This design was run with a modified .lib file in place of the original IHP SG13G2 PDK's. Gate delays, capacitances and power were changed (see the excerpt below), so these are not the results of the original IHP SG13G2. The PDK's .lef, .gds and wire RC files are unchanged.

### config.mk
export PLATFORM = ihp-sg13g2
export DESIGN_NAME = baby_ram_loader
export DESIGN_NICKNAME = d
export VERILOG_FILES = /design/src/rtl/baby_pkg.sv /design/src/rtl/baby_word_store.sv /design/src/rtl/baby_ram_loader.sv
export SDC_FILE = /design/constraint.sdc
export NUM_CORES = 1
export LEC_CHECK = 0
export ABC_CLOCK_PERIOD_IN_PS = 6100
export BUFFER_PORTS_ARGS = -buffer_cell sg13g2_buf_2
export CORE_MARGIN = 20
export CORE_UTILIZATION = 30
export DETAILED_ROUTE_END_ITERATION = 10
export LIB_FILES = /design/modified/sg13g2_stdcell_typ_1p20V_25C.lib
export PLACE_DENSITY = 0.51
export SLEW_MARGIN = 10
export SYNTH_ARGS = -nofsm -noshare
export SYNTH_HDL_FRONTEND = slang
export SYNTH_SLANG_ARGS = --single-unit
### constraint.sdc
create_clock -name clock_i -period 6.1 [get_ports clock_i]
set_input_delay 1.22 -clock clock_i [delete_from_list [all_inputs] [get_ports clock_i]]
set_output_delay 1.22 -clock clock_i [all_outputs]
set_load 0.01 [all_outputs]
### src/rtl/baby_pkg.sv
// Shared types and default geometry for the Baby RAM loader.
// Optional checksum output is enabled by defining BABY_LOADER_CHECKSUM_EN.
package baby_pkg;

  localparam int BABY_ADDR_W = 5;
  localparam int BABY_DATA_W = 32;
  localparam int BPW         = BABY_DATA_W / 8;

  typedef enum logic [1:0] {
    HOLD    = 2'd0,
    LOAD    = 2'd1,
    RELEASE = 2'd2,
    RUN     = 2'd3
  } loader_state_t;

  typedef logic [BABY_DATA_W-1:0] word_t;
  typedef logic [BABY_ADDR_W-1:0] addr_t;

endpackage

### src/rtl/baby_word_store.sv
// Main store: flop array cleared by reset, one synchronous write port and
// one combinational read port.
module baby_word_store #(
  parameter int ADDR_W = 5,
  parameter int DATA_W = 32
) (
  input  logic              clock_i,
  input  logic              reset_ni,
  input  logic              we_i,
  input  logic [ADDR_W-1:0] waddr_i,
  input  logic [DATA_W-1:0] wdata_i,
  input  logic [ADDR_W-1:0] raddr_i,
  output logic [DATA_W-1:0] rdata_o
);

  localparam int DEPTH = 1 << ADDR_W;

  logic [DATA_W-1:0] mem_q [DEPTH];

  always_ff @(posedge clock_i or negedge reset_ni) begin
    if (!reset_ni) begin
      for (int i = 0; i < DEPTH; i++) mem_q[i] <= '0;
    end else if (we_i) begin
      mem_q[waddr_i] <= wdata_i;
    end
  end

  assign rdata_o = mem_q[raddr_i];

endmodule

### src/rtl/baby_ram_loader.sv
// Baby core RAM plus byte-serial program loader; holds the core in reset
// until the store is loaded. Define BABY_LOADER_CHECKSUM_EN for checksum_o.
module baby_ram_loader
  import baby_pkg::*;
#(
  parameter int ADDR_W = BABY_ADDR_W,
  parameter int DATA_W = BABY_DATA_W
) (
  input  logic              clock_i,
  input  logic              reset_ni,
  input  logic [ADDR_W-1:0] core_addr_i,
  input  logic [DATA_W-1:0] core_data_i,
  input  logic              core_rw_en_i,
  output logic [DATA_W-1:0] core_data_o,
  output logic              core_reset_o,
  input  logic              run_i,
  input  logic              load_start_i,
  input  logic              load_valid_i,
  input  logic [7:0]        load_byte_i,
  output logic              load_ready_o,
  output logic              load_busy_o,
  output logic              load_done_o
`ifdef BABY_LOADER_CHECKSUM_EN
  ,
  output logic [DATA_W-1:0] checksum_o
`endif
);

  localparam int LBPW = DATA_W / 8;
  localparam int BCW  = (LBPW > 1) ? $clog2(LBPW) : 1;
  localparam logic [BCW-1:0] LAST_LANE = BCW'(LBPW - 1);

  loader_state_t     state_q, state_d;
  logic [ADDR_W-1:0] addr_cnt_q, addr_cnt_d;
  logic [BCW-1:0]    byte_cnt_q, byte_cnt_d;
  logic [DATA_W-1:0] asm_q, asm_d;
  logic [DATA_W-1:0] load_word;
  logic              we;
  logic [ADDR_W-1:0] waddr;
  logic [DATA_W-1:0] wdata;
`ifdef BABY_LOADER_CHECKSUM_EN
  logic [DATA_W-1:0] csum_q, csum_d;
`endif

  // Final byte completes the word directly; it never lands in asm_q.
  always_comb begin
    load_word = asm_q;
    load_word[DATA_W-1 -: 8] = load_byte_i;
  end

  always_comb begin
    state_d    = state_q;
    addr_cnt_d = addr_cnt_q;
    byte_cnt_d = byte_cnt_q;
    asm_d      = asm_q;
    we         = 1'b0;
    waddr      = core_addr_i;
    wdata      = core_data_i;
`ifdef BABY_LOADER_CHECKSUM_EN
    csum_d     = csum_q;
`endif
    case (state_q)
      HOLD: begin
        if (load_start_i) begin
          state_d = LOAD;
        end else if (run_i) begin
          state_d = RUN;
        end
      end
      LOAD: begin
        if (!load_start_i && load_valid_i) begin
          if (byte_cnt_q == LAST_LANE) begin
            we         = 1'b1;
            waddr      = addr_cnt_q;
            wdata      = load_word;
            byte_cnt_d = '0;
            addr_cnt_d = addr_cnt_q + 1'b1;
`ifdef BABY_LOADER_CHECKSUM_EN
            csum_d     = csum_q + load_word;
`endif
            if (addr_cnt_q == '1) state_d = RELEASE;
          end else begin
            asm_d[8*int'(byte_cnt_q) +: 8] = load_byte_i;
            byte_cnt_d = byte_cnt_q + 1'b1;
          end
        end
      end
      RELEASE: begin
        state_d = RUN;
      end
      RUN: begin
        if (load_start_i) begin
          state_d = LOAD;
        end else if (core_rw_en_i) begin
          we = 1'b1;
        end
      end
      default: state_d = HOLD;
    endcase
    // Any start accepted in HOLD/LOAD/RUN begins a fresh image at word 0.
    if (load_start_i && (state_q != RELEASE)) begin
      addr_cnt_d = '0;
      byte_cnt_d = '0;
      asm_d      = '0;
`ifdef BABY_LOADER_CHECKSUM_EN
      csum_d     = '0;
`endif
    end
  end

  always_ff @(posedge clock_i or negedge reset_ni) begin
    if (!reset_ni) begin
      state_q    <= HOLD;
      addr_cnt_q <= '0;
      byte_cnt_q <= '0;
      asm_q      <= '0;
`ifdef BABY_LOADER_CHECKSUM_EN
      csum_q     <= '0;
`endif
    end else begin
      state_q    <= state_d;
      addr_cnt_q <= addr_cnt_d;
      byte_cnt_q <= byte_cnt_d;
      asm_q      <= asm_d;
`ifdef BABY_LOADER_CHECKSUM_EN
      csum_q     <= csum_d;
`endif
    end
  end

  assign core_reset_o = (state_q != RUN);
  assign load_ready_o = (state_q == LOAD);
  assign load_busy_o  = (state_q == LOAD);
  assign load_done_o  = (state_q == RELEASE);
`ifdef BABY_LOADER_CHECKSUM_EN
  assign checksum_o   = csum_q;
`endif

  baby_word_store #(
    .ADDR_W (ADDR_W),
    .DATA_W (DATA_W)
  ) u_store (
    .clock_i  (clock_i),
    .reset_ni (reset_ni),
    .we_i     (we),
    .waddr_i  (waddr),
    .wdata_i  (wdata),
    .raddr_i  (core_addr_i),
    .rdata_o  (core_data_o)
  );

endmodule
### ihp-sg13g2_excerpts/config.mk
# Excerpt of ihp-sg13g2/config.mk
# A value set with ?= is a default, which the design's own settings replace.
export DONT_USE_CELLS += \
sg13g2_lgcp_1 \
sg13g2_sighold \
sg13g2_slgcp_1 \
sg13g2_dfrbp_2
export IO_PLACER_V ?= Metal2
export IO_PLACER_H ?= Metal3
export MIN_ROUTING_LAYER    ?= Metal2
export MAX_ROUTING_LAYER    ?= Metal5
### ihp-sg13g2_excerpts/tech.lef
# Excerpt of ihp-sg13g2/lef/sg13g2_tech.lef
LAYER Metal2
  TYPE ROUTING ;
  DIRECTION VERTICAL ;
  PITCH 0.48 ;
  WIDTH 0.20 ;
END Metal2
LAYER Metal3
  TYPE ROUTING ;
  DIRECTION HORIZONTAL ;
  PITCH 0.42 ;
  WIDTH 0.20 ;
END Metal3
LAYER Metal4
  TYPE ROUTING ;
  DIRECTION VERTICAL ;
  PITCH 0.48 ;
  WIDTH 0.20 ;
END Metal4
LAYER Metal5
  TYPE ROUTING ;
  DIRECTION HORIZONTAL ;
  PITCH 0.42 ;
  WIDTH 0.20 ;
END Metal5
# Excerpt of ihp-sg13g2/lef/sg13g2_stdcell.lef
SITE CoreSite
  CLASS CORE ;
  SIZE 0.48 BY 3.78 ;
END CoreSite
### ihp-sg13g2_excerpts/setRC.tcl
# Excerpt of ihp-sg13g2/setRC.tcl
# kohm/um and pF/um, for estimates until the routed wires are extracted.
set_layer_rc -layer Metal2 -resistance 2.53519E-03 -capacitance 1.69121E-04
set_layer_rc -layer Metal3 -resistance 1.54329E-03 -capacitance 1.82832E-04
set_layer_rc -layer Metal4 -resistance 6.31424E-04 -capacitance 1.66454E-04
set_layer_rc -layer Metal5 -resistance 6.84051E-04 -capacitance 8.57431E-05
set_wire_rc -signal -resistance 2.07259E-03 -capacitance 1.73072E-04
set_wire_rc -clock -resistance 2.48603E-03 -capacitance 1.44812E-04
### ihp-sg13g2_excerpts/modified/cells.lib
/* modified .lib: these are not the original PDK's values */
/* Excerpt of the modified library that the flow read. It holds, for a selection of cell families,
   the type with the most total area after synthesis of the first run. It also covers part of the
   worst setup path after synthesis of the first run. Delay tables are given for some arcs of that
   path, cut to the rows and columns near its slews and loads. Where several tables fit an arc's
   edges, the slowest sets its delay; tables that set no delay on this path are left out. The other
   tables are samples, cut to their first index points. Other cells, attributes and tables are
   omitted. */
/* /design/modified/sg13g2_stdcell_typ_1p20V_25C.lib (modified) */
library (sg13g2_stdcell_typ_1p20V_25C) {
  delay_model : table_lookup;
  capacitive_load_unit (1,pf);
  leakage_power_unit : "1pW";
  time_unit : "1ns";
  voltage_unit : "1V";
  nom_voltage : 1.2;
  power_lut_template (POWER_7x7ds1) {
    variable_1 : input_transition_time;
    variable_2 : total_output_net_capacitance;
  }
  lu_table_template (TIMING_DELAY_7x7ds1) {
    variable_1 : input_net_transition;
    variable_2 : total_output_net_capacitance;
  }
  power_lut_template (passive_POWER_7x1ds1) {
    variable_1 : input_transition_time;
  }
  cell (sg13g2_a22oi_1) {
    area : 10.8486;
    cell_leakage_power : 363.826;
    pin (Y) {
      direction : "output";
      function : "!((A1*A2)+(B1*B2))";
      timing () {
        related_pin : "B1";
        timing_sense : negative_unate;
        timing_type : combinational;
        when : "(A1 * !A2)";
        cell_rise (TIMING_DELAY_7x7ds1) {
          index_1 ("0.0186, 0.0966");
          index_2 ("0.001, 0.0234");
          values ( \
            "0.0667043, 0.221463", \
            "0.102485, 0.263516" \
          );
        }
      }
    }
    pin (A1) {
      direction : "input";
      capacitance : 0.00211045;
    }
    pin (A2) {
      direction : "input";
      capacitance : 0.00210507;
    }
    pin (B1) {
      direction : "input";
      capacitance : 0.00206575;
    }
    pin (B2) {
      direction : "input";
      capacitance : 0.00205047;
    }
  }
  cell (sg13g2_and2_1) {
    area : 9.072;
    cell_leakage_power : 327.512;
    pin (X) {
      direction : "output";
      function : "(A*B)";
      timing () {
        related_pin : "A";
        timing_sense : positive_unate;
        timing_type : combinational;
        cell_rise (TIMING_DELAY_7x7ds1) {
          index_1 ("0.0186, 0.0966, 0.174");
          index_2 ("0.001, 0.0234, 0.039");
          values ( \
            "0.0934795, 0.190466, 0.252087", \
            "0.138867, 0.237225, 0.29874", \
            "0.168652, 0.268175, 0.330008" \
          );
        }
      }
    }
    pin (A) {
      direction : "input";
      capacitance : 0.00167809;
    }
    pin (B) {
      direction : "input";
      capacitance : 0.00167384;
    }
  }
  cell (sg13g2_buf_16) {
    area : 45.36;
    cell_leakage_power : 1842.57;
    pin (X) {
      direction : "output";
      function : "A";
      timing () {
        related_pin : "A";
        timing_sense : positive_unate;
        timing_type : combinational;
        cell_rise (TIMING_DELAY_7x7ds1) {
          index_1 ("0.0966, 0.174");
          index_2 ("0.001, 0.3744, 0.624");
          values ( \
            "0.182539, 0.329113, 0.414851", \
            "0.230151, 0.380656, 0.466013" \
          );
        }
      }
      internal_power () {
        related_pin : "A";
        rise_power (POWER_7x7ds1) {
          index_1 ("0.0186, 0.0966, 0.174");
          index_2 ("0.001, 0.3744, 0.624");
          values ( \
            "0.0710501, 0.0790669, 0.0796013", \
            "0.0699328, 0.0754972, 0.0773439", \
            "0.0710709, 0.0742778, 0.0748306" \
          );
        }
      }
    }
    pin (A) {
      direction : "input";
      capacitance : 0.0172204;
    }
  }
  cell (sg13g2_dfrbpq_1) {
    area : 48.9888;
    cell_leakage_power : 658.566;
    pin (Q) {
      direction : "output";
      function : "IQ";
      timing () {
        related_pin : "CLK";
        timing_sense : non_unate;
        timing_type : rising_edge;
        cell_rise (TIMING_DELAY_7x7ds1) {
          index_1 ("0.0186, 0.0966, 0.174");
          index_2 ("0.001, 0.0234");
          values ( \
            "0.287614, 0.407663", \
            "0.356745, 0.477852", \
            "0.403976, 0.52486" \
          );
        }
      }
    }
    pin (CLK) {
      direction : "input";
      capacitance : 0.00243732;
      internal_power () {
        rise_power (passive_POWER_7x1ds1) {
          index_1 ("0.0186, 0.0966");
          values ( \
            "0.00618621, 0.00596988" \
          );
        }
      }
    }
    pin (D) {
      direction : "input";
      capacitance : 0.00124927;
    }
    pin (RESET_B) {
      direction : "input";
      capacitance : 0.00447626;
    }
    ff (IQ,IQN) {
      clear : "RESET_B'";
      clocked_on : "CLK";
      next_state : "D";
    }
  }
  cell (sg13g2_inv_1) {
    area : 5.4432;
    cell_leakage_power : 106.475;
    pin (Y) {
      direction : "output";
      function : "!(A)";
      timing () {
        related_pin : "A";
        timing_sense : negative_unate;
        timing_type : combinational;
        cell_rise (TIMING_DELAY_7x7ds1) {
          index_1 ("0.0186, 0.0966, 0.174");
          index_2 ("0.001, 0.0234");
          values ( \
            "0.0359882, 0.14857", \
            "0.0697084, 0.222913", \
            "0.0865538, 0.281803" \
          );
        }
      }
    }
    pin (A) {
      direction : "input";
      capacitance : 0.00249468;
    }
  }
  cell (sg13g2_mux2_1) {
    area : 18.144;
    cell_leakage_power : 369.509;
    pin (X) {
      direction : "output";
      function : "(!S*A0)+(S*A1)";
      internal_power () {
        related_pin : "S";
        rise_power (POWER_7x7ds1) {
          index_1 ("0.0186, 0.0966, 0.174");
          index_2 ("0.001, 0.0234");
          values ( \
            "0.0058999, 0.00614729", \
            "0.00584053, 0.00607537", \
            "0.00582025, 0.00600907" \
          );
        }
      }
    }
    pin (A0) {
      direction : "input";
      capacitance : 0.00216883;
    }
    pin (A1) {
      direction : "input";
      capacitance : 0.00225;
    }
    pin (S) {
      direction : "input";
      capacitance : 0.00393924;
    }
  }
  cell (sg13g2_mux4_1) {
    area : 38.1024;
    pin (X) {
      direction : "output";
      function : "(A0*(!S0*!S1))+(A1*(S0*!S1))+(A2*(!S0*S1))+(A3*(S0*S1))";
      timing () {
        related_pin : "S0";
        timing_sense : negative_unate;
        timing_type : combinational;
        when : "(A2 * !A3 * S1)";
        cell_fall (TIMING_DELAY_7x7ds1) {
          index_1 ("0.0966, 0.174, 0.3294");
          index_2 ("0.001, 0.0234");
          values ( \
            "0.368052, 0.494913", \
            "0.407705, 0.534428", \
            "0.466051, 0.592474" \
          );
        }
      }
    }
    pin (A0) {
      direction : "input";
      capacitance : 0.00217027;
    }
    pin (A1) {
      direction : "input";
      capacitance : 0.0021526;
    }
    pin (A2) {
      direction : "input";
      capacitance : 0.00216922;
    }
    pin (A3) {
      direction : "input";
      capacitance : 0.00221739;
    }
    pin (S0) {
      direction : "input";
      capacitance : 0.00643405;
    }
    pin (S1) {
      direction : "input";
      capacitance : 0.00391408;
    }
  }
  cell (sg13g2_nand2_1) {
    area : 7.2576;
    cell_leakage_power : 171.428;
    pin (Y) {
      direction : "output";
      function : "!(A*B)";
    }
    pin (A) {
      direction : "input";
      capacitance : 0.00285707;
    }
    pin (B) {
      direction : "input";
      capacitance : 0.00294834;
    }
  }
  cell (sg13g2_nand4_1) {
    area : 10.8864;
    pin (Y) {
      direction : "output";
      function : "!(A*B*C*D)";
      timing () {
        related_pin : "A";
        timing_sense : negative_unate;
        timing_type : combinational;
        cell_fall (TIMING_DELAY_7x7ds1) {
          index_1 ("0.0186, 0.0966, 0.174");
          index_2 ("0.001, 0.0234, 0.039");
          values ( \
            "0.0645707, 0.266917, 0.405348", \
            "0.0941107, 0.304536, 0.443485", \
            "0.114924, 0.342102, 0.481926" \
          );
        }
      }
    }
    pin (A) {
      direction : "input";
      capacitance : 0.00284232;
    }
    pin (B) {
      direction : "input";
      capacitance : 0.00298024;
    }
    pin (C) {
      direction : "input";
      capacitance : 0.00299878;
    }
    pin (D) {
      direction : "input";
      capacitance : 0.00296935;
    }
  }
  cell (sg13g2_nor4_1) {
    area : 10.8864;
    cell_leakage_power : 175.581;
    pin (Y) {
      direction : "output";
      function : "!(A+B+C+D)";
      timing () {
        related_pin : "A";
        timing_sense : negative_unate;
        timing_type : combinational;
        cell_rise (TIMING_DELAY_7x7ds1) {
          index_1 ("0.0186, 0.0966, 0.174");
          index_2 ("0.001, 0.0234");
          values ( \
            "0.150631, 0.497383", \
            "0.183509, 0.531275", \
            "0.205416, 0.556377" \
          );
        }
      }
    }
    pin (A) {
      direction : "input";
      capacitance : 0.00289715;
    }
    pin (B) {
      direction : "input";
      capacitance : 0.00291291;
    }
    pin (C) {
      direction : "input";
      capacitance : 0.00288316;
    }
    pin (D) {
      direction : "input";
      capacitance : 0.00274761;
    }
  }
  cell (sg13g2_o21ai_1) {
    area : 9.072;
    cell_leakage_power : 157.034;
    pin (Y) {
      direction : "output";
      function : "!((A1+A2)*B1)";
      timing () {
        related_pin : "A1";
        timing_sense : negative_unate;
        timing_type : combinational;
        cell_rise (TIMING_DELAY_7x7ds1) {
          index_1 ("0.0186, 0.0966");
          index_2 ("0.001, 0.0234");
          values ( \
            "0.0741941, 0.248226", \
            "0.105837, 0.284196" \
          );
        }
      }
    }
    pin (A1) {
      direction : "input";
      capacitance : 0.0034727;
    }
    pin (A2) {
      direction : "input";
      capacitance : 0.00344082;
    }
    pin (B1) {
      direction : "input";
      capacitance : 0.00330592;
    }
  }
  cell (sg13g2_or2_1) {
    area : 9.072;
    cell_leakage_power : 282.642;
    pin (X) {
      direction : "output";
      function : "(A+B)";
      timing () {
        related_pin : "A";
        timing_sense : positive_unate;
        timing_type : combinational;
        cell_rise (TIMING_DELAY_7x7ds1) {
          index_1 ("0.0186, 0.0966, 0.174");
          index_2 ("0.001, 0.0234");
          values ( \
            "0.0620034, 0.134575", \
            "0.102883, 0.176031", \
            "0.129247, 0.20335" \
          );
        }
      }
    }
    pin (A) {
      direction : "input";
      capacitance : 0.00249344;
    }
    pin (B) {
      direction : "input";
      capacitance : 0.00232009;
    }
  }
  cell (sg13g2_xnor2_1) {
    area : 14.5152;
    cell_leakage_power : 373.953;
    pin (Y) {
      direction : "output";
      function : "!(A^B)";
      timing () {
        related_pin : "A";
        timing_sense : non_unate;
        timing_type : combinational;
        cell_rise (TIMING_DELAY_7x7ds1) {
          index_1 ("0.0186, 0.0966");
          index_2 ("0.001, 0.0234");
          values ( \
            "0.0990009, 0.339275", \
            "0.149127, 0.397821" \
          );
        }
      }
    }
    pin (A) {
      direction : "input";
      capacitance : 0.00511583;
    }
    pin (B) {
      direction : "input";
      capacitance : 0.00463036;
    }
  }
}
The following results are with the modified .lib, not the original.
-- The excerpt's cells in the synthesized netlist of the first run
- instances and area (cell ; number ; area (µm²)):
    dfrbpq_1 ; 1057 ; 51781.2
    mux2_1 ; 1133 ; 20557.2
    buf_16 ; 209 ; 9480.2
    mux4_1 ; 221 ; 8420.6
    o21ai_1 ; 95 ; 861.8
    or2_1 ; 83 ; 753.0
    a22oi_1 ; 47 ; 509.9
    nand2_1 ; 52 ; 377.4
    nor4_1 ; 32 ; 348.4
    and2_1 ; 14 ; 127.0
    nand4_1 ; 8 ; 87.1
    inv_1 ; 6 ; 32.7
    xnor2_1 ; 2 ; 29.0
    types not in the excerpt (27) ; 394 ; 5414.2
    all cells ; 3353 ; 98779.6

-- Worst setup path after synthesis of the first run, arc by arc
OpenSTA, ideal clock, no wires.
- path type: input -> output
- input arrival: 1.2200 ns
- arc by arc (cell ; timing arc ; edge in and out ; input slew (ns) ; fanout ; load (pF) ; arc delay (ns)):
    buf_4 ; A to X ; rise to rise ; 0.0000 ; 9 ; 0.0530 ; 0.2013
    buf_16 ; A to X ; rise to rise ; 0.1326 ; 8 ; 0.0394 ; 0.2200
    buf_8 ; A to X ; rise to rise ; 0.0567 ; 10 ; 0.0645 ; 0.1938
    buf_4 ; A to X ; rise to rise ; 0.0906 ; 10 ; 0.0730 ; 0.3295
    mux4_1 ; S0 to X ; rise to fall ; 0.1726 ; 1 ; 0.0020 ; 0.4125
    a22oi_1 ; B1 to Y ; fall to rise ; 0.0584 ; 1 ; 0.0029 ; 0.0982
    nand4_1 ; A to Y ; rise to fall ; 0.0818 ; 1 ; 0.0100 ; 0.1724
- data arrival time: 2.8476 ns
- required time: 4.8800 ns
- setup slack: 2.0324 ns

The following results are with the modified .lib, not the original.
==> results.txt, run 1 <==
Final Wtd Congestion = 0.475
capture point of the worst reg-to-reg path = u_store.mem_q[848]
Final Skew = 0.0296 ns
largest cells by area after synthesis = sg13g2_dfrbpq_1, sg13g2_mux2_1, sg13g2_buf_16
All-Layer GR Usage = 7.32%
H-tree depth = 5
maxcap violations = 0
worst-path maximum fanout = 7
synth-to-layout area growth = 3.21%
static leakage = 21100 nW
Hold Buf Count CTS = 0
reg-to-reg setup timing slack = 2.07 ns
unrepaired setup endpoints after global routing = false
pin count of the biggest net entering global routing = 17
number of remaining DRC errors = 0
biggest cell delay along the critical path = 0.75 ns
wl on Metal2 = 109000 um
worst path arrival time = 4.32 ns
ratio of final minimum period to clock period = 90.8%
net switching fraction of the power = 20.7%
first-pass GRT wire length = 303000 um
clock tree from TritonCTS = done
num ports = 87
simple-gate share of the synthesized area = 3.03%
Num CTS Buffers = 182
peak clock frequency supported by timing = 180 MHz
crit path setup slack, layout = 0.559 ns
post-cts gate resize count = 0
number of hold violations in the final report = 0
number of vias per cell = 7.43
result of the run = finished with violations
clock period minus final worst setup slack = 5.54 ns
CTS clk-pin slew, worst paths = 0.05 ns
Worst-Margin Slew = 1.37 ns
fraction of final layout cells with drive strength greater than 1 = 13.3%
Hold EP = asm_q[3]
Hold WS = 0.512 ns
average size of a mapped cell = 29.5 um2
die area = 377000 um2
worst ir drop on vdd = 0.00234 V
clock sink count = 1057
multiplexer share of the synthesized area = 30.0%
CP max-delay cell = sg13g2_buf_1
area inside the core boundary = 327000 um2
net count of the finished layout = 3956
portion of the post-synthesis area used by sequential elements = 52.4%
Layout Utilization = 31.1%
tapcell count = 0
Clock power frac = 51.4%
total power divided by cell area = 124 nW/um2
initial core utilization = 30.2%
Slew HR = 45.4%
count of pins over their slew limit = 0
synthesized netlist net count = 3404
data required time of the worst path = 4.88 ns
number of global-route vias before repair = 32500
vias = 29100
number of buffers inserted by port buffering = 86
Post-DRT Antenna Nets = 0
cell type with the largest total area after synthesis = sg13g2_dfrbpq_1
Final Routed Wirelength = 218000 um
XOR/XNOR Fraction of Synth Area = 0.0294%
crit path kind = primary input to primary output
pre-CTS worst setup slack = 0.0632 ns
Mapped Cells = 3353
Worst path top cell family by delay = buffers and inverters
worst hold path class = register to register
number of antenna violations at the first check in global routing = 7
number of buffers on the longest clock path = 4
count of different cell masters after synthesis = 40
violations in the final reports = fanout limit
synth warn = 1
total internal power = 10.0 mW
list of cells traversed by the critical path = buf_2 > buf_8 > buf_1 > mux4_1 > a22oi_1 > nand4_1 > buf_2 > buf_2
Metal4 wire length = 1850 um
cell chosen for the clock root = sg13g2_buf_16
buffer and inverter count on the worst path = 5
Yosys top cell area share = 52.4%
number of setup violations in the final report = 0
Post-Synthesis Cell Area = 98800 um2
area fraction in compound gates after synthesis = 1.70%
setup fix buffers added after clock tree synthesis = 0
most repeated library cell on the critical path = sg13g2_buf_2
die extent in x = 614 um
dominant combinational cell family by area after synthesis = multiplexers
type of origin of the critical path = primary input
pins over their fanout limit = 1
overall overflow remaining after global route = 0
Pre-Repair DR Iteration Count = 4
detailed-routed wire length on Metal3 = 107000 um
number of cells on the worst reg-to-reg path = 8
clock latency at the later pin of the worst-skew pair = 0.96 ns
Worst R2R Start = state_q[0]
cell depth of the worst hold path = 2
wire per inst = 55.7 um
HPWL Detailed = 161000 um
portion of total power attributed to sequential cells = 43.1%
flops & latches, synth = 1057
DRT iter0 DRCs = 1386
element type at the critical path end = primary output
overall die height = 614 um
combinational power share = 5.5%
startpoint of the worst hold path = asm_q[3]
top flip-flop cell by instance count after synthesis = sg13g2_dfrbpq_1
Placement Rows = 151
switching power summed over all nets = 2.62 mW
area by class of cell:
cell class                      count  area, um2
Clock buffer                      188       8530
Clock inverter                      1       5.44
Inverter                           10       76.2
Antenna cell                        2       10.9
Multi-Input combinational cell   1881      34400
Fill cell                       20200     225000
Sequential cell                  1057      51800
Timing Repair Buffer              773       7200
cell families after synthesis:
kind of cell,Yosys count
buffers and inverters,415
xor gates and xnor gates,2
AOI/OAI and AO/OA,175
and+or+nand+nor,318
muxes,1386
DFF,1057
cells in the final DEF, fill, tap and decap left out, types with 2 or more instances in the layout:
master / Yosys / final
sg13g2_antennanp: 0 / 2
sg13g2_o21ai_1: 95 / 95
sg13g2_nand3b_1: 6 / 6
sg13g2_a21o_1: 3 / 3
sg13g2_nor4_2: 4 / 7
sg13g2_inv_1: 6 / 7
sg13g2_a22oi_1: 47 / 47
sg13g2_inv_2: 2 / 2
sg13g2_nor2_1: 44 / 44
sg13g2_mux4_1: 221 / 221
sg13g2_dfrbpq_1: 1057 / 1057
sg13g2_or4_2: 2 / 2
sg13g2_buf_8: 81 / 75
sg13g2_nand2_2: 2 / 2
sg13g2_nor3_1: 10 / 10
sg13g2_buf_2: 52 / 199
sg13g2_nor2_2: 6 / 6
sg13g2_nor2b_1: 8 / 8
sg13g2_buf_16: 209 / 188
sg13g2_and4_1: 3 / 3
sg13g2_and2_1: 14 / 14
sg13g2_xnor2_1: 2 / 2
sg13g2_nand2_1: 52 / 52
sg13g2_buf_1: 24 / 499
sg13g2_or2_1: 83 / 83
sg13g2_nand4_1: 8 / 8
sg13g2_nand2b_1: 21 / 21
sg13g2_nor4_1: 32 / 29
sg13g2_nand3_1: 6 / 6
sg13g2_mux2_2: 32 / 32
sg13g2_nand2b_2: 2 / 2
sg13g2_a21oi_1: 30 / 30
sg13g2_or4_1: 10 / 10
sg13g2_mux2_1: 1133 / 1133
sg13g2_nor3_2: 2 / 2
state kept, by name, indices dropped and copies added (netlist names):
signal and cells:
addr_cnt_q 5, state_q 2, asm_q 24, u_store.mem_q 1024
byte_cnt_q 2
power by group through the flow:
stage | Combinational [mW] | Clock, mW | Sequential [mW]
2_1_floorplan | 0.546 | 0 | 5.51
3_3_place_gp | 0.707 | 0 | 5.54
3_5_place_dp | 0.708 | 0 | 5.54
4_1_cts | 0.710 | 6.51 | 5.45
5_1_grt | 0.767 | 6.78 | 5.46
6_report | 0.699 | 6.51 | 5.45
cell usage after synthesis, types with 2 or more instances:
cell             number
sg13g2_mux2_1      1133
sg13g2_dfrbpq_1    1057
sg13g2_mux4_1       221
sg13g2_buf_16       209
sg13g2_o21ai_1       95
sg13g2_or2_1         83
sg13g2_buf_8         81
sg13g2_buf_2         52
sg13g2_nand2_1       52
sg13g2_a22oi_1       47
sg13g2_nor2_1        44
sg13g2_buf_4         39
sg13g2_mux2_2        32
sg13g2_nor4_1        32
sg13g2_a21oi_1       30
sg13g2_buf_1         24
sg13g2_nand2b_1      21
sg13g2_and2_1        14
sg13g2_nor3_1        10
sg13g2_or4_1         10
sg13g2_nand4_1        8
sg13g2_nor2b_1        8
sg13g2_inv_1          6
sg13g2_nand3_1        6
sg13g2_nand3b_1       6
sg13g2_nor2_2         6
sg13g2_nor4_2         4
sg13g2_a21o_1         3
sg13g2_and4_1         3
sg13g2_inv_2          2
sg13g2_nand2_2        2
sg13g2_nand2b_2       2
sg13g2_nor3_2         2
sg13g2_or4_2          2
sg13g2_xnor2_1        2
worst register-to-register path, stage by stage, from the launching register on:
cell	delay, ns
sg13g2_dfrbpq_1	0.53
sg13g2_nand2b_2	0.31
sg13g2_nor4_2	0.48
sg13g2_buf_2	0.58
sg13g2_buf_1	0.42
sg13g2_mux2_2	0.49
sg13g2_buf_1	0.32
sg13g2_buf_1	0.37
sg13g2_mux2_1	0.28
routing by layer:
layer,vias to the layer above,global-route usage (%),part of all wire (%)
Metal5,-,0,0.038
Metal3,231,13.1,49
Metal1,14400,-,-
Metal2,14400,16.4,50
Metal4,12,0.0811,0.85
through the flow:
step / power, mW / cells / setup TNS, ns / instance area (um2)
after CTS: 12.7 / 3910 / 0 / 102000
after global routing: 13.0 / 3910 / 0 / 102000
after floorplan: 6.06 / 3353 / 0 / 98800
final: 12.7 / 3912 / 0 / 102000
after detailed placement: 6.24 / 3721 / 0 / 93400
after global placement: 6.24 / 3721 / -0.0236 / 93400
how the worst max path moves through the flow:
stage          slack (ns)      startpoint               to  depth (start not counted)
2_1_floorplan        2.03  core_addr_i[2]  core_data_o[13]                          7
3_3_place_gp        -0.02  core_addr_i[2]  core_data_o[17]                          8
3_5_place_dp         0.06  core_addr_i[2]  core_data_o[26]                          9
4_1_cts              0.05  core_addr_i[2]  core_data_o[26]                          9
5_1_grt              0.28  core_addr_i[2]  core_data_o[15]                          8
6_report             0.56  core_addr_i[2]  core_data_o[13]                          8
Power figures use the tool's default switching activity.
==> inputs of run 2 (changes only) <==
ABC_AREA = 1   (was unset)
ABC_CLOCK_PERIOD_IN_PS = unset   (was 6100)
CTS_BUF_LIST = sg13g2_buf_16   (was unset)
The following results are with the modified .lib, not the original.
==> results.txt, run 2 <==
Post-DRT Antenna Nets = 0 (unchanged)
pre-CTS worst setup slack = 0.360 ns (+0.296 ns)
most common cell after layout, fill and taps aside = sg13g2_nand2_1
Worst-Margin Slew = 1.40 ns (+0.0343 ns)
element type at the critical path end = primary output
count of different cell masters after synthesis = 25 (-38%)
Pre-Repair DR Iteration Count = 5 (+1)
pins over their fanout limit = 2 (+1)
die area = 418000 um2 (+11%)
unrepaired setup endpoints after global routing = false
clock latency at the later pin of the worst-skew pair = 0.97 ns (about the same)
pin count of the biggest net entering global routing = 17 (unchanged)
num ports = 87 (unchanged)
register with the most flip-flops = u_store.mem_q
cell type with the largest total area after synthesis = sg13g2_dfrbpq_1
most frequent cells after synthesis = sg13g2_nand2_1, sg13g2_nand3_1, sg13g2_dfrbpq_1, sg13g2_a21oi_1, sg13g2_o21ai_1
H-tree depth = 5 (unchanged)
CTS clk-pin slew, worst paths = 0.05 ns (about the same)
number of buffers inserted by port buffering = 86 (unchanged)
number of flip-flops in the largest register = 1024 (unchanged)
Layout Utilization = 32.1% (+0.93 points)
type of origin of the critical path = primary input
top flip-flop cell by instance count after synthesis = sg13g2_dfrbpq_1
crit path setup slack, layout = 0.404 ns (-0.155 ns)
Mapped Cells = 7318 (+120%)
synth warn = 1 (unchanged)
storage element area = 51800 um2 (unchanged)
flops & latches, synth = 1057 (unchanged)
peak clock frequency supported by timing = 176 MHz (-2.7%)
static leakage = 22900 nW (+8.3%)
number of remaining DRC errors = 0 (unchanged)
Final Skew = 0.0212 ns (-0.00839 ns)
clock period minus final worst setup slack = 5.70 ns (+0.155 ns)
fraction of final layout cells with drive strength greater than 1 = 6.28% (-7.0 points)
wire per inst = 37.2 um (-33%)
reg-to-reg setup timing slack = 1.57 ns (-0.50 ns)
worst ir drop on vdd = 0.00889 V (+280%)
worst path arrival time = 4.48 ns (+0.16 ns)
capture point of the worst reg-to-reg path = u_store.mem_q[257]
Hold Buf Count CTS = 0 (unchanged)
Final Wtd Congestion = 0.460 (-3.0%)
tapcell count = 0 (unchanged)
biggest regs = u_store.mem_q: 1024 flops, asm_q: 24 flops, addr_cnt_q: 5 flops
data required time of the worst path = 4.88 ns (about the same)
first-pass GRT wire length = 438000 um (+44%)
DRT iter0 DRCs = 2930 (+110%)
net count of the finished layout = 8243 (+110%)
initial core utilization = 30.3% (+0.11 points)
maxcap violations = 0 (unchanged)
All-Layer GR Usage = 9.20% (+1.9 points)
result of the run = finished with violations
clock sink count = 1057 (unchanged)
ratio of final minimum period to clock period = 93.4% (+2.5 points)
post-route design area = 117000 um2 (+15%)
crit path kind = primary input to primary output
vias = 53200 (+83%)
synth-to-layout area growth = 5.91%
FILL cells = 24500 (+21%)
number of global-route vias before repair = 52900 (+63%)
Final Routed Wirelength = 305000 um (+40%)
overall overflow remaining after global route = 0 (unchanged)
most frequent cells in the layout = sg13g2_nand2_1, sg13g2_nand3_1, sg13g2_buf_1
Yosys top cell area share = 47.0% (-5.4 points)
number of cells on the worst reg-to-reg path = 13 (+5)
most common cell in the synthesized netlist = sg13g2_nand2_1
number of antenna violations at the first check in global routing = 10 (+3)
worst-path maximum fanout = 8 (+1)
number of vias per cell = 6.48 (-13%)
Final Total Pwr = 14.5 mW (+15%)
HPWL Detailed = 232000 um (+44%)
number of setup violations in the final report = 0 (unchanged)
post-place instance area = 108000 um2 (+16%)
average size of a mapped cell = 15.1 um2 (-49%)
Post-Synthesis Cell Area = 110000 um2 (+12%)
largest cells by area after synthesis = sg13g2_dfrbpq_1, sg13g2_nand2_1, sg13g2_nand3_1
die extent in x = 646 um (+5.3%)
overall die height = 646 um (+5.3%)
Slew HR = 44.0% (-1.4 points)
worst hold path class = register to register
number of hold violations in the final report = 0 (unchanged)
clock tree from TritonCTS = done
Placement Rows = 159 (+5.3%)
cell chosen for the clock root = sg13g2_buf_16
Worst R2R Start = state_q[0]
area inside the core boundary = 364000 um2 (+11%)
number of buffers on the longest clock path = 4 (unchanged)
count of pins over their slew limit = 0 (unchanged)
synthesized netlist net count = 7369 (+120%)
total power divided by cell area = 124 nW/um2 (+0.16%)
Num CTS Buffers = 182 (unchanged)
violations in the final reports = fanout limit
critical path endpoint = core_data_o[13]
portion of the post-synthesis area used by sequential elements = 47.0% (-5.4 points)
setup fix buffers added after clock tree synthesis = 0 (unchanged)
setup TNS = 0 ns (unchanged)
multi-input combinational cell area = 42100 um2 (+23%)
post-cts gate resize count = 0 (unchanged)
critical path launch point = core_addr_i[2]
-- run 2: cell count changes in the layout (fill, tap and decap cells not counted), sizes merged, moves of 36 or more --
cell	delta
nand2	+2562
nand3	+1287
mux2	-1165
buf	+667
a21oi	+455
inv	+346
o21ai	+322
mux4	-221
nand2b	+211
or2	-83
a22oi	-36
nor4	-36
-- run 2: kinds of logic after synthesis --
logic type      after synthesis  share of synthesized area (%)
simple gates               4236                           30.6
buf+inv                    1106                           14.8
flops                      1057                           47.0
compound gates              919                           7.61
-- run 2: worst max-delay path: stages --
cell	delay (ns)
sg13g2_buf_2	0.34
sg13g2_buf_8	0.44
sg13g2_buf_8	0.28
sg13g2_buf_1	0.39
sg13g2_buf_1	0.46
sg13g2_a21oi_1	0.15
sg13g2_o21ai_1	0.08
sg13g2_nand2_1	0.14
sg13g2_nor2_1	0.17
sg13g2_nor2_1	0.08
sg13g2_a21oi_1	0.14
sg13g2_nand2_1	0.10
sg13g2_nand2_1	0.19
sg13g2_buf_2	0.29
-- run 2: layer usage --
layer,wire length (um),GRT usage (%),up-vias
Metal3,139000,15.2,1501
Metal5,255,0,-
Metal1,-,-,26200
Metal4,12800,0.321,26
Metal2,153000,21.8,25500
-- run 2: through the flow --
step	cells	hold WS (ns)
after floorplan	7318	0.445
after global placement	8007	0.462
after detailed placement	8008	0.465
after CTS	8197	0.406
after global routing	8197	0.426
final	8204	0.491
-- run 2: worst min path at each step --
stage	from	endpoint	slack (ns)	cells past startpoint
2_1_floorplan	u_store.mem_q[441]	u_store.mem_q[441]	0.45	2
3_3_place_gp	u_store.mem_q[880]	u_store.mem_q[880]	0.46	2
3_5_place_dp	u_store.mem_q[262]	u_store.mem_q[262]	0.47	2
4_1_cts	load_byte_i[0]	asm_q[8]	0.41	3
5_1_grt	load_byte_i[0]	asm_q[8]	0.43	3
6_report	u_store.mem_q[64]	u_store.mem_q[64]	0.49	2
-- run 2: final cells by class --
cell class	count	area share (%)
Antenna cell	7	0.0326
Clock buffer	188	7.30
Clock inverter	1	0.00466
Inverter	356	1.67
Multi-Input combinational cell	5155	36.1
Sequential cell	1057	44.4
Timing Repair Buffer	1440	10.5
-- run 2: where the power goes --
group / internal, mW / switching (mW)
Combinational: 0.502 / 1.12
Clock: 4.33 / 2.27
Sequential: 5.97 / 0.309
==> inputs of run 3 (changes only) <==
CELL_PAD_IN_SITES_DETAIL_PLACEMENT = 1   (was unset)
CELL_PAD_IN_SITES_GLOBAL_PLACEMENT = 1   (was unset)
PLACE_DENSITY = 0.59   (was 0.51)
The following results are with the modified .lib, not the original.
==> results.txt, run 3 (synthesis results as in run 2) <==
top layer used by detailed routing = Metal4
maxcap violations = 0 (unchanged)
Final Routed Wirelength = 332000 um (+8.7%)
startpoint of the worst hold path = u_store.mem_q[439]
number of remaining DRC errors = 0 (unchanged)
total internal power = 10.8 mW (about the same)
clock period minus final worst setup slack = 5.66 ns (-0.0328 ns)
clock sink count = 1057 (unchanged)
Post-DRT Antenna Nets = 0 (unchanged)
number of buffers on the longest clock path = 4 (unchanged)
synth-to-layout area growth = 6.18%
peak clock frequency supported by timing = 177 MHz (+0.58%)
Clock power frac = 45.5% (about the same)
data required time of the worst path = 4.88 ns (about the same)
worst ir drop on vdd = 0.00992 V (+12%)
H-tree depth = 5 (unchanged)
crit path kind = primary input to primary output
detailed-routed wire length on Metal3 = 151000 um (+8.9%)
cell chosen for the clock root = sg13g2_buf_16
Final Skew = 0.0400 ns (+0.0187 ns)
count of antenna diodes in the layout = 0 (-7)
portion of total power attributed to sequential cells = 43.2% (about the same)
cell depth of the worst hold path = 2 (unchanged)
wire per inst = 40.5 um (+8.9%)
post-route design area = 117000 um2 (+0.25%)
worst hold path class = register to register
number of vias per cell = 6.54 (+0.90%)
ratio of final minimum period to clock period = 92.8% (-0.54 points)
Hold EP = u_store.mem_q[439]
Final Wtd Congestion = 0.463 (+0.54%)
result of the run = finished with violations
fraction of final layout cells with drive strength greater than 1 = 7.01% (+0.73 points)
FILL cells = 26500 (+8.3%)
biggest regs = u_store.mem_q: 1024 flops, asm_q: 24 flops, addr_cnt_q: 5 flops
setup TNS = 0 ns (unchanged)
violations in the final reports = fanout limit
crit path setup slack, layout = 0.437 ns (+0.0328 ns)
Slew HR = 47.2% (+3.1 points)
vias = 53600 (+0.73%)
most repeated library cell on the critical path = sg13g2_nand2_1
die area = 418000 um2 (unchanged)
element type at the critical path end = primary output
combinational power share = 11.3% (about the same)
net switching fraction of the power = 25.7% (+0.27 points)
pins over their fanout limit = 1 (-1)
Num CTS Buffers = 182 (unchanged)
most frequent cells in the layout = sg13g2_nand2_1, sg13g2_nand3_1, sg13g2_buf_1
register with the most flip-flops = u_store.mem_q
list of cells traversed by the critical path = buf_2 > inv_1 > buf_8 > buf_16 > buf_8 > buf_2 > buf_1 > a21oi_1 > o21ai_1 > nand2_1 > a21oi_1 > nand2_1 > nand2_1 > nand2_1 > nand2_1 > buf_2
static leakage = 22000 nW (-3.9%)
first-pass GRT wire length = 473000 um (+8.1%)
Worst-Margin Slew = 1.32 ns (-0.0784 ns)
most common cell after layout, fill and taps aside = sg13g2_nand2_1
Placement Rows = 159 (unchanged)
type of origin of the critical path = primary input
overall die height = 646 um (unchanged)
wl on Metal2 = 171000 um (+12%)
total power divided by cell area = 125 nW/um2 (+0.12%)
tapcell count = 0 (unchanged)
overall overflow remaining after global route = 0 (unchanged)
worst path arrival time = 4.44 ns (-0.04 ns)
number of hold violations in the final report = 0 (unchanged)
unrepaired setup endpoints after global routing = false
net count of the finished layout = 8236 (-0.085%)
CTS clk-pin slew, worst paths = 0.05 ns (about the same)
reg-to-reg setup timing slack = 1.37 ns (-0.20 ns)
All-Layer GR Usage = 10.0% (+0.83 points)
DRT iter0 DRCs = 2775 (-5.3%)
number of buffers inserted by port buffering = 86 (unchanged)
biggest cell delay along the critical path = 0.41 ns (-0.05 ns)
pin count of the biggest net entering global routing = 17 (unchanged)
count of pins over their slew limit = 0 (unchanged)
area inside the core boundary = 364000 um2 (unchanged)
CP max-delay cell = sg13g2_buf_1
initial core utilization = 30.3% (unchanged)
number of cells on the worst reg-to-reg path = 12 (-1)
capture point of the worst reg-to-reg path = u_store.mem_q[182]
Metal4 wire length = 9240 um (-28%)
worst-path maximum fanout = 8 (unchanged)
Worst R2R Start = state_q[0]
number of setup violations in the final report = 0 (unchanged)
switching power summed over all nets = 3.75 mW (+1.4%)
clock tree from TritonCTS = done
number of antenna violations at the first check in global routing = 7 (-3)
post-place instance area = 109000 um2 (+0.31%)
num ports = 87 (unchanged)
die extent in x = 646 um (unchanged)
pre-CTS worst setup slack = 0.241 ns (-0.118 ns)
number of global-route vias before repair = 55400 (+4.9%)
Pre-Repair DR Iteration Count = 5 (unchanged)
number of flip-flops in the largest register = 1024 (unchanged)
HPWL Detailed = 251000 um (+8.3%)
clock latency at the later pin of the worst-skew pair = 0.99 ns (+0.02 ns)
## run 3: cell type report
cell class	count	area (um2)	area share (%)
sequential	1057	51800	44.2
multi-input combinational	5155	42100	36.0
timing repair buffer	1433	12600	10.8
clock buffer	188	8530	7.29
inverter	356	1950	1.67
clock inverter	1	5.44	0.00465
## run 3: worst max-delay path by stage
stage                   start               to  slack [ns]  cells past startpoint
2_1_floorplan  core_addr_i[2]  core_data_o[13]        2.08                     12
3_3_place_gp   core_addr_i[0]  core_data_o[17]        0.38                     14
3_5_place_dp   core_addr_i[0]  core_data_o[12]        0.24                     16
4_1_cts        core_addr_i[0]  core_data_o[12]        0.23                     16
5_1_grt        core_addr_i[0]  core_data_o[12]        0.14                     17
6_report       core_addr_i[0]  core_data_o[11]        0.44                     16
## run 3: worst max-delay path, delay by kind of cell
kind	cells	cell delay, ns
buffers and inverters	8	2.25
and+or+nand+nor	5	0.68
AOI/OAI and AO/OA	3	0.28
## run 3: power by group through the flow
stage | registers [mW] | clock network (mW) | logic, mW
finish | 6.29 | 6.63 | 1.65
global route | 6.35 | 6.89 | 1.89
CTS | 6.29 | 6.61 | 1.66
detailed placement | 6.37 | 0 | 1.65
global placement | 6.36 | 0 | 1.60
floorplan | 6.26 | 0 | 1.09
## run 3: stage by stage
| stage | util [%] | instances | power (mW) | hold slack [ns] |
|---|---|---|---|---|
| 2_1_floorplan | - | 7318 | 7.35 | 0.445 |
| 4_1_cts | 32.1 | 8190 | 14.6 | 0.407 |
| 5_1_grt | 32.1 | 8190 | 15.1 | 0.382 |
| 3_5_place_dp | 29.8 | 8001 | 8.02 | 0.467 |
| 6_report | 32.1 | 8190 | 14.6 | 0.492 |
| 3_3_place_gp | 29.8 | 7999 | 7.96 | 0.462 |
## run 3: what timing repair did
| action | 4_1_cts | 5_1_grt |
|---|---|---|
| hold buffers | 0 | 0 |
| setup buffers | 0 | 0 |
| setup endpoints to repair | 0 | 2 |
| gates resized for setup | 0 | 1 |
## run 3: per-layer routing
metal,global-route usage (%),up-vias
Metal4,0.216,0
Metal3,16.6,958
Metal1,-,26200
Metal5,0,-
Metal2,24.0,26400
